File: src/rtl/pc_unit.sv
// Program counter with stall, jump-register and exception redirect, and a
// circular return-address stack for call/return prediction.
module pc_unit #(
  parameter int unsigned       ADDR_W    = 32,
  parameter logic [ADDR_W-1:0] RESET_VEC = {ADDR_W{1'b0}},
  parameter logic [ADDR_W-1:0] EXC_VEC   = ADDR_W'(32'h0000_0080),
  parameter int unsigned       RAS_DEPTH = 4
) (
  input  logic              clk,
  input  logic              rst_n,
  input  logic              stall,
  input  logic              branch_sig,
  input  logic [15:0]       branch_in,
  input  logic              jump_sig,
  input  logic [25:0]       jump_in,
  input  logic              jr_sig,
  input  logic [ADDR_W-1:0] jr_in,
  input  logic              call_sig,
  input  logic              ret_sig,
  input  logic              exc_sig,
  output logic [ADDR_W-1:0] out,
  output logic [ADDR_W-1:0] link_out,
  output logic              ras_empty,
  output logic              ras_full
);

  localparam int unsigned      PTR_W   = $clog2(RAS_DEPTH);
  localparam int unsigned      CNT_W   = PTR_W + 1;
  localparam logic [CNT_W-1:0] DEPTH_C = CNT_W'(RAS_DEPTH);

  typedef enum logic [2:0] {
    SRC_EXC   = 3'd0,
    SRC_STALL = 3'd1,
    SRC_RET   = 3'd2,
    SRC_JR    = 3'd3,
    SRC_BR    = 3'd4,
    SRC_JMP   = 3'd5,
    SRC_SEQ   = 3'd6
  } src_e;

  logic [ADDR_W-1:0] pc_r;
  logic [ADDR_W-1:0] pc4_s;
  logic [ADDR_W-1:0] sext_s;
  logic [ADDR_W-1:0] next_pc_s;
  logic [ADDR_W-1:0] ras_r [RAS_DEPTH];
  logic [PTR_W-1:0]  ptr_r;
  logic [PTR_W-1:0]  top_s;
  logic [CNT_W-1:0]  cnt_r;
  logic [CNT_W-1:0]  cnt_next_s;
  logic              ras_empty_r;
  logic              ras_full_r;
  logic              push_s;
  logic              pop_s;
  src_e              src_s;

  // ptr_r names the next free slot; the top of stack sits one below it.
  assign pc4_s     = pc_r + ADDR_W'(32'd4);
  assign sext_s    = {{(ADDR_W-16){branch_in[15]}}, branch_in};
  assign top_s     = ptr_r - PTR_W'(1'b1);
  assign out       = pc_r;
  assign link_out  = pc_r + ADDR_W'(32'd8);
  assign ras_empty = ras_empty_r;
  assign ras_full  = ras_full_r;

  // Pick the single next-PC source by fixed priority.
  always_comb begin
    src_s = SRC_SEQ;
    if (exc_sig) begin
      src_s = SRC_EXC;
    end else if (stall) begin
      src_s = SRC_STALL;
    end else if (ret_sig) begin
      src_s = SRC_RET;
    end else if (jr_sig) begin
      src_s = SRC_JR;
    end else if (branch_sig) begin
      src_s = SRC_BR;
    end else if (jump_sig) begin
      src_s = SRC_JMP;
    end else begin
      src_s = SRC_SEQ;
    end
  end

  // Next PC and RAS push/pop for the selected source.
  always_comb begin
    next_pc_s = pc4_s;
    push_s    = 1'b0;
    pop_s     = 1'b0;
    case (src_s)
      SRC_EXC:   next_pc_s = EXC_VEC;
      SRC_STALL: next_pc_s = pc_r;
      SRC_RET: begin
        if (cnt_r != {CNT_W{1'b0}}) begin
          next_pc_s = ras_r[top_s];
          pop_s     = 1'b1;
        end else begin
          next_pc_s = jr_in;
        end
      end
      SRC_JR: begin
        next_pc_s = {jr_in[ADDR_W-1:2], 2'b00};
        push_s    = call_sig;
      end
      SRC_BR:    next_pc_s = pc4_s + {sext_s[ADDR_W-3:0], 2'b00};
      SRC_JMP: begin
        next_pc_s = {pc4_s[ADDR_W-1:28], jump_in, 2'b00};
        push_s    = call_sig;
      end
      SRC_SEQ:   next_pc_s = pc4_s;
      default:   next_pc_s = EXC_VEC;
    endcase
  end

  // Occupancy update; a push into a full stack keeps the count saturated.
  always_comb begin
    cnt_next_s = cnt_r;
    if (pop_s) begin
      cnt_next_s = cnt_r - CNT_W'(1'b1);
    end else if (push_s && (cnt_r != DEPTH_C)) begin
      cnt_next_s = cnt_r + CNT_W'(1'b1);
    end else begin
      cnt_next_s = cnt_r;
    end
  end

  // PC, stack pointer, count and status flags.
  always_ff @(posedge clk or negedge rst_n) begin
    if (!rst_n) begin
      pc_r        <= RESET_VEC;
      ptr_r       <= {PTR_W{1'b0}};
      cnt_r       <= {CNT_W{1'b0}};
      ras_empty_r <= 1'b1;
      ras_full_r  <= 1'b0;
    end else begin
      pc_r        <= next_pc_s;
      cnt_r       <= cnt_next_s;
      ras_empty_r <= (cnt_next_s == {CNT_W{1'b0}});
      ras_full_r  <= (cnt_next_s == DEPTH_C);
      if (push_s) begin
        ptr_r <= ptr_r + PTR_W'(1'b1);
      end else if (pop_s) begin
        ptr_r <= top_s;
      end else begin
        ptr_r <= ptr_r;
      end
    end
  end

  // Stack storage; contents are meaningless until pushed, so no reset.
  always_ff @(posedge clk) begin
    if (push_s) begin
      ras_r[ptr_r] <= link_out;
    end
  end

endmodule

File: config.mk
export PLATFORM = asap7
export DESIGN_NAME = pc_unit
export DESIGN_NICKNAME = d
export VERILOG_FILES = /design/src/rtl/pc_unit.sv
export SDC_FILE = /design/constraint.sdc
export NUM_CORES = 1
export LEC_CHECK = 0
export BUFFER_PORTS_ARGS = -buffer_cell BUFx2_ASAP7_75t_R
export CAP_MARGIN = 0
export CORE_UTILIZATION = 63
export CORNER = TC
export CTS_BUF_LIST = BUFx4_ASAP7_75t_R BUFx8_ASAP7_75t_R BUFx16f_ASAP7_75t_R
export DETAILED_ROUTE_END_ITERATION = 10
export HOLD_SLACK_MARGIN = 5.0
export PLACE_DENSITY = 0.87
export SYNTH_ARGS = -nofsm -noshare
export SYNTH_HDL_FRONTEND = slang
export SYNTH_SLANG_ARGS = --single-unit
File: constraint.sdc
# times in ps, capacitances in fF
create_clock -name clk -period 1210 [get_ports clk]
set_input_delay 60.5 -clock clk [delete_from_list [all_inputs] [get_ports clk]]
set_output_delay 60.5 -clock clk [all_outputs]
set_load 5 [all_outputs]
==> run metrics, run 1 <==
MaxCap Viol Count 0; crit path capture type flop; Rel. slew slack 0.202; peak supply drop 2.72 mV; clock latency on the worst-skew pair 115 ps; Synth cell types 48; Critical path buffers and inverters 0; Worst Hold Path Cells 4; crit start category flop; Seq cells post-synth 167; placed wire-length estimate 3250 µm; Clock transition at path regs 18 ps; Synthesis Warnings 1; Final Skew 17.0 ps; adder-cell share of the synthesized area 0.00754; core box area 274 µm²; highest clock rate 1.49 GHz; htree depth 4; die height 18.7 µm; via count 14300; Final Cell Area 195 µm²; async set-or-reset flop fraction in the synthesized netlist 0.234; CTS root buf BUFx4; Crit path max-delay family simple AND/OR/NAND/NOR gates; Leak 154 nW; DRC 0; synth-to-layout area growth 10.8%; crit path DAT 751 ps; post-route clock period utilization 0.554; Num CTS Buffers 17; R2R depth 10; max-slew violations 0; CTS tree built; FF/Latch Area 52.1 µm²; post-synthesis compound-gate area fraction 0.307; Crit path depth 10; actual slew at the worst max-slew pin 255 ps; Clk pwr share 0.204; xor/xnor share of the synthesized area 0.0733; Cell Area, Synth 176 µm²; Post-Syn Area per Cell 0.123 µm²; sw frac 0.377; largest net degree at the start of global routing 113; Worst R2R Setup Slack 540 ps; Internal Power 0.614 mW; antenna violation net count after detailed routing 0; Die ar. 350 µm²; CP Data Required Time 1291 ps; simple logic cell fraction of the synthesized area 0.240; die width 18.7 µm; vias per inst 8.49; combinational power share 0.460; vias in the first global route 12800; pwr dens 5060 nW/µm²; Final min period 670 ps; first-pass GRT wire length 6730 µm; Setup TNS 0 ps; fraction of power consumed by sequential logic 0.336; CTS Sinks 167; status finished clean; Hold Path Class in2reg; kind of critical path reg2reg; # fillers 1377; share of cells above drive strength 1 0.361; Boundary Pins 149; # rows 61; per-cell routed wire length 2.64 µm; CP cell instances OR5x1 > OR4x1 > OR3x1 > AOI21x1 > XNOR2x2 > OR4x1 > OR5x1 > AND3x1 > OR3x1 > AOI22x1; RSZ-0062 raised after global routing no; initial core utilization 0.642; Bufs on Longest Clock Path 2; Mapped Cells 1433; ant diodes 0; # Post-CTS Setup Buffers 0; critical path's slowest cell OR5x1; largest family of logic cells by synthesized area compound AO/OA/AOI/OAI gates; Initial DRT Pass Iterations 4; NetSw 0.372 mW; # setup viols final 0; multi-input combinational cell area 110 µm²; crit path max fanout 24; Hold Fails Final Rpt 0; gr usage total 0.152; drt first-iter violations 458; Net count, final 1637; Post-Route WL 4460 µm; total gr overflow 0; Placed Instance Area 185 µm²; Most used DFF post-synth DFFHQNx1; CP peak stage delay 137 ps; routability cong. 0.625; Port Buffers 148; sequential fraction of the synthesis area 0.296
[through the flow]
stage | power [mW] | cells | hold slack (ps) | utilization | setup WS, ps
after floorplan | 0.727 | 1471 | 33.8 | - | 589
after global placement | 0.777 | 1642 | 64.4 | 0.674 | 572
after detailed placement | 0.783 | 1642 | 64.2 | 0.674 | 562
after CTS | 0.982 | 1685 | 6.00 | 0.711 | 554
after global routing | 1.01 | 1687 | 5.54 | 0.712 | 534
final | 0.986 | 1687 | 5.33 | 0.712 | 540
[layer usage]
layer,routed length (µm),track usage,vias up
M5,218,0.0449,6
M3,2180,0.316,1258
M1,-,-,5206
M4,652,0.0401,208
M7,3,0,-
M2,1400,0.343,7641
M6,1,0,6
[power by group through the flow]
| stage | Sequential (mW) | Combinational [mW] | Clock, mW |
|---|---|---|---|
| 4_1_cts | 0.331 | 0.450 | 0.200 |
| 3_3_place_gp | 0.335 | 0.442 | 0 |
| 5_1_grt | 0.335 | 0.471 | 0.206 |
| 3_5_place_dp | 0.336 | 0.446 | 0 |
| 6_report | 0.332 | 0.454 | 0.201 |
| 2_1_floorplan | 0.323 | 0.404 | 0 |
[state kept, by name (all words and copies together) (netlist names)]
| register | cells |
|---|---|
| ras_full | 1 |
| out | 32 |
| ras_empty | 1 |
| ptr_r | 2 |
| ras_r | 128 |
| cnt_r | 3 |
[worst register-to-register path: stages, from the launching register on]
cell and delay (ps):
DFFASRHQNx1 100, OR5x1 138, OR4x1 92, OR3x1 55
AOI21x1 34, XNOR2x2 50, OR4x1 45, OR5x1 55
AND3x1 22, OR3x1 31, AOI22x1 15
[logic make-up after synthesis]
| logic type | Yosys count |
|---|---|
| other | 1 |
| XOR/XNOR | 80 |
| AND/OR/NAND/NOR | 460 |
| buffers and inverters | 226 |
| AO/OA/AOI/OAI | 490 |
| adder cells (fa/ha/maj) | 9 |
| flip-flops | 167 |
[repair_timing]
action | CTS | global route
resized for setup | 0 | 0
hold buffers | 11 | 2
hold endpoints to repair | 46 | 2
[area by class of cell]
class,instances,share of cell area
Multi-Input combinational cell,1039,0.567
Sequential cell,167,0.267
Timing Repair Buffer,168,0.0636
Clock buffer,18,0.0285
Inverter,120,0.0270
Clock inverter,14,0.0200
Tap cell,122,0.0182
Tie cell,39,0.00875
[Yosys cell counts, types with 3 or more instances]
cell         number  area, µm²
AO21x1          187       16.4
DFFHQNx1        128       37.3
INVx1           120       5.25
NOR2x1          114       9.97
BUFx2            98       7.14
NAND2x1          82       7.17
OA21x2           82       8.37
XNOR2x2          68       10.9
AND2x2           64       5.60
OA211x2          57       6.65
OR2x2            56       4.90
OR3x1            52       4.55
AO221x1          49       7.14
DFFASRHQNx1      39       14.8
OAI21x1          38       4.43
OR4x1            33       3.37
AND3x1           30       2.62
AOI21x1          26       3.03
AO32x1           10       1.17
NOR3x1           10       1.60
OR5x1            10       1.17
XOR2x2            8       1.28
AOI211x1          7       1.22
MAJx2             7      0.919
AOI22x1           6      0.875
OA22x2            6      0.875
AND5x1            4      0.467
BUFx3             4      0.350
AND4x1            3      0.306
AO211x2           3      0.700
BUFx6f            3      0.437
OA31x2            3      0.656
OAI22x1           3      0.437
XNOR2x1           3      0.525
[placed cells by master, fill, tap and decap left out, drive strengths merged, types with 3 or more instances in the layout]
master	count
NOR2	114
OAI21	38
AO32	10
AND3	30
AND5	4
DFFASRHQN	39
TIEHI	39
OR4	33
OA21	82
MAJ	7
DFFHQN	128
OA22	6
OAI22	3
AO211	3
AOI21	26
OR3	52
AOI211	7
OR2	56
OR5	10
INV	124
AND4	3
XNOR2	71
NAND2	82
BUF	186
NOR3	11
AND2	64
CKINVDC	10
AOI22	6
XOR2	9
AO221	49
AO21	188
OA31	3
OA211	57
[path summary, 6_finish.rpt]
kind                                       start                    end
setup / recovery              out[2]$_DFFE_PN0N_    out[27]$_DFFE_PN0N_
hold / removal                         jr_in[24]    out[24]$_DFFE_PN0N_
setup reg to reg              out[2]$_DFFE_PN0N_    out[27]$_DFFE_PN0N_
hold reg to reg            ras_r[2][9]$_DFFE_PP_  ras_r[2][9]$_DFFE_PP_
max in group asynchronous                  rst_n   ptr_r[1]$_DFFE_PN0P_
min in group asynchronous                  rst_n     cnt_r[0]$_DFF_PN0_
Note: power is estimated with default switching activity, not from simulation.
==> run 2: changes to the inputs <==
--- a/config.mk
+++ b/config.mk
@@ -7,12 +7,12 @@
 export LEC_CHECK = 0
 export BUFFER_PORTS_ARGS = -buffer_cell BUFx2_ASAP7_75t_R
 export CAP_MARGIN = 0
-export CORE_UTILIZATION = 63
+export CORE_UTILIZATION = 60
 export CORNER = TC
 export CTS_BUF_LIST = BUFx4_ASAP7_75t_R BUFx8_ASAP7_75t_R BUFx16f_ASAP7_75t_R
 export DETAILED_ROUTE_END_ITERATION = 10
 export HOLD_SLACK_MARGIN = 5.0
-export PLACE_DENSITY = 0.87
+export PLACE_DENSITY = 0.84
 export SYNTH_ARGS = -nofsm -noshare
 export SYNTH_HDL_FRONTEND = slang
 export SYNTH_SLANG_ARGS = --single-unit
==> constraint.sdc (replaced) <==
# times in ps, capacitances in fF
create_clock -name clk -period 620 [get_ports clk]
set_input_delay 31 -clock clk [delete_from_list [all_inputs] [get_ports clk]]
set_output_delay 31 -clock clk [all_outputs]
set_load 5 [all_outputs]
==> run 2 against run 1 <==
Combinational power up 100%. Highest routed layer is now M6. Register-to-register slack worse by 520 ps. Total power is 97% higher. Cell count rose by 5.8%. Critical path depth rose by 6. Hold slack improved by 1.7 ps.
==> run metrics, run 2 (synthesized netlist as in run 1, its figures left out) <==
clock latency on the worst-skew pair 111 ps (was 115 ps); Post-Route Utilization 0.694 (was 0.712); crit path max fanout 5 (was 24); combinational power share 0.472 (was 0.460); M4 routed WL 684 µm (was 652 µm); initial core utilization 0.606 (was 0.642); antenna violation net count after detailed routing 0 (unchanged); htree depth 4 (unchanged); peak supply drop 4.19 mV (was 2.72 mV); MaxCap Viol Count 0 (unchanged); pwr dens 9670 nW/µm² (was 5060 nW/µm²); post-route clock period utilization 0.971 (was 0.554); CP Data Required Time 707 ps (was 1291 ps); # rows 63 (was 61); NetSw 0.712 mW (was 0.372 mW); Clk pwr share 0.201 (was 0.204); commonest non-fill, non-tap cell in the layout BUFx2 (was AO21x1); setup ws final 18.1 ps (was 540 ps); Port Buffers 148 (unchanged); # setup viols final 0 (unchanged); crit start category flop (unchanged); Hold EP out[14]$_DFFE_PN0N_ (was out[24]$_DFFE_PN0N_); max-slew violations 0 (unchanged); Clock transition at path regs 17 ps (was 18 ps); max reg flops 128 (unchanged); most frequent cells in the layout BUFx2 (238), AO21x1 (187), DFFHQNx1 (128) (was AO21x1 (187), BUFx2 (161), DFFHQNx1 (128)); DRC 0 (unchanged); ant diodes 0 (unchanged); min-delay src jump_in[12] (was jr_in[24]); post-CTS sizing 0 (unchanged); Worst Hold Path Cells 5 (was 4); Leak 163 nW (was 154 nW); Max Used Layer M6 (was M7); crit path DAT 689 ps (was 751 ps); crit path capture type flop (unchanged); die width 19.1 µm (was 18.7 µm); per-cell routed wire length 2.58 µm (was 2.64 µm); synth-to-layout area growth 14.5% (was 10.8%); vias in the first global route 13200 (was 12800); pre-CTS setup slack 41.3 ps (was 562 ps); Hold Fails Final Rpt 0 (unchanged); first-pass GRT wire length 6900 µm (was 6730 µm); status finished clean (unchanged); M3 WL 2260 µm (was 2180 µm); Post-Route WL 4600 µm (was 4460 µm); placed wire-length estimate 3320 µm (was 3250 µm); drt first-iter violations 403 (was 458); # Post-CTS Setup Buffers 0 (unchanged); actual slew at the worst max-slew pin 238 ps (was 255 ps); Hold Path Class in2reg (unchanged); fraction of power consumed by sequential logic 0.328 (was 0.336); Internal Power 1.24 mW (was 0.614 mW); via count 14900 (was 14300); Die ar. 366 µm² (was 350 µm²); worst r2r src out[3]$_DFFE_PN0N_ (was out[2]$_DFFE_PN0N_); Biggest register ras_r (unchanged); share of cells above drive strength 1 0.397 (was 0.361); WL M2 1410 µm (was 1400 µm); vias per inst 8.32 (was 8.49); gr usage total 0.149 (was 0.152); CTS Sinks 167 (unchanged); R2R Path End out[27]$_DFFE_PN0N_ (unchanged); Setup TNS 0 ps (unchanged); Boundary Pins 149 (unchanged); core box area 290 µm² (was 274 µm²); largest net degree at the start of global routing 113 (unchanged); Final Skew 9.32 ps (was 17.0 ps); Worst R2R Setup Slack 18 ps (was 540 ps); Net count, final 1731 (was 1637); total gr overflow 0 (unchanged); Rel. slew slack 0.256 (was 0.202); Final min period 602 ps (was 670 ps); CTS tree built (unchanged); routability cong. 0.626 (was 0.625); Initial DRT Pass Iterations 4 (unchanged); CTS root buf BUFx4 (unchanged); kind of critical path reg2reg (unchanged); Bufs on Longest Clock Path 2 (unchanged); sw frac 0.366 (was 0.377); Num CTS Buffers 17 (unchanged); die height 19.1 µm (was 18.7 µm); highest clock rate 1.66 GHz (was 1.49 GHz); R2R depth 16 (was 10); RSZ-0062 raised after global routing no (unchanged)
-- run 2: worst max-delay path: stages (launching register included) --
cell         delay (ps)
DFFASRHQNx1          64
XOR2x2               40
INVx1                13
FAx1                 41
INVx1                23
FAx1                 52
OA21x2               38
OA22x2               22
OA222x2              42
AOI221x1             29
AOI21x1              25
AOI221x1             39
OR5x1                60
AND3x1               21
OR3x1                31
AOI22x1              15
BUFx2                24
-- run 2: what timing repair did --
item / in CTS / in global routing
endpoints found under the hold margin: 69 / 4
setup endpoints to repair: 0 / 1
hold buffers: 86 / 4
-- run 2: metal layers --
metal | GRT usage | vias up
M7 | 0 | -
M5 | 0.0454 | 2
M2 | 0.330 | 7838
M1 | - | 5398
M6 | 0 | 0
M3 | 0.315 | 1374
M4 | 0.0347 | 238
-- run 2: power groups by stage --
| stage | registers, mW | clock network, mW | logic, mW |
|---|---|---|---|
| after detailed placement | 0.646 | 0 | 0.890 |
| after global placement | 0.644 | 0 | 0.882 |
| after floorplan | 0.630 | 0 | 0.788 |
| after CTS | 0.637 | 0.391 | 0.910 |
| after global routing | 0.644 | 0.400 | 0.953 |
| final | 0.638 | 0.391 | 0.919 |
-- run 2: layout make-up --
class                   count  area (µm²)
repair buffers            262        19.6
clock inverters            10        2.13
well taps                 126        3.67
tie cells                  39        1.71
fillers                  1483        88.8
multi-input cells        1039         110
clock buffers              22        6.47
inverters                 120        5.25
flip-flops and latches    167        52.1
-- run 2: how the worst max path moves through the flow --
stage	start	endpoint	slack (ps)	cells after the start
floorplan	out[3]$_DFFE_PN0N_	out[27]$_DFFE_PN0N_	2	16
global placement	out[3]$_DFFE_PN0N_	out[27]$_DFFE_PN0N_	48	15
detailed placement	out[3]$_DFFE_PN0N_	out[27]$_DFFE_PN0N_	41	15
CTS	out[3]$_DFFE_PN0N_	out[27]$_DFFE_PN0N_	18	16
global route	out[3]$_DFFE_PN0N_	out[27]$_DFFE_PN0N_	1	16
finish	out[3]$_DFFE_PN0N_	out[27]$_DFFE_PN0N_	18	16
-- run 2: metrics by stage --
stage | cell area, µm² | instances | hold WS, ps | power, mW
after floorplan | 178 | 1471 | 4.33 | 1.42
after global placement | 186 | 1663 | 64.5 | 1.53
after detailed placement | 186 | 1663 | 64.5 | 1.54
after CTS | 201 | 1781 | 5.02 | 1.94
after global routing | 201 | 1785 | 5.40 | 2.00
final | 201 | 1785 | 7.05 | 1.95
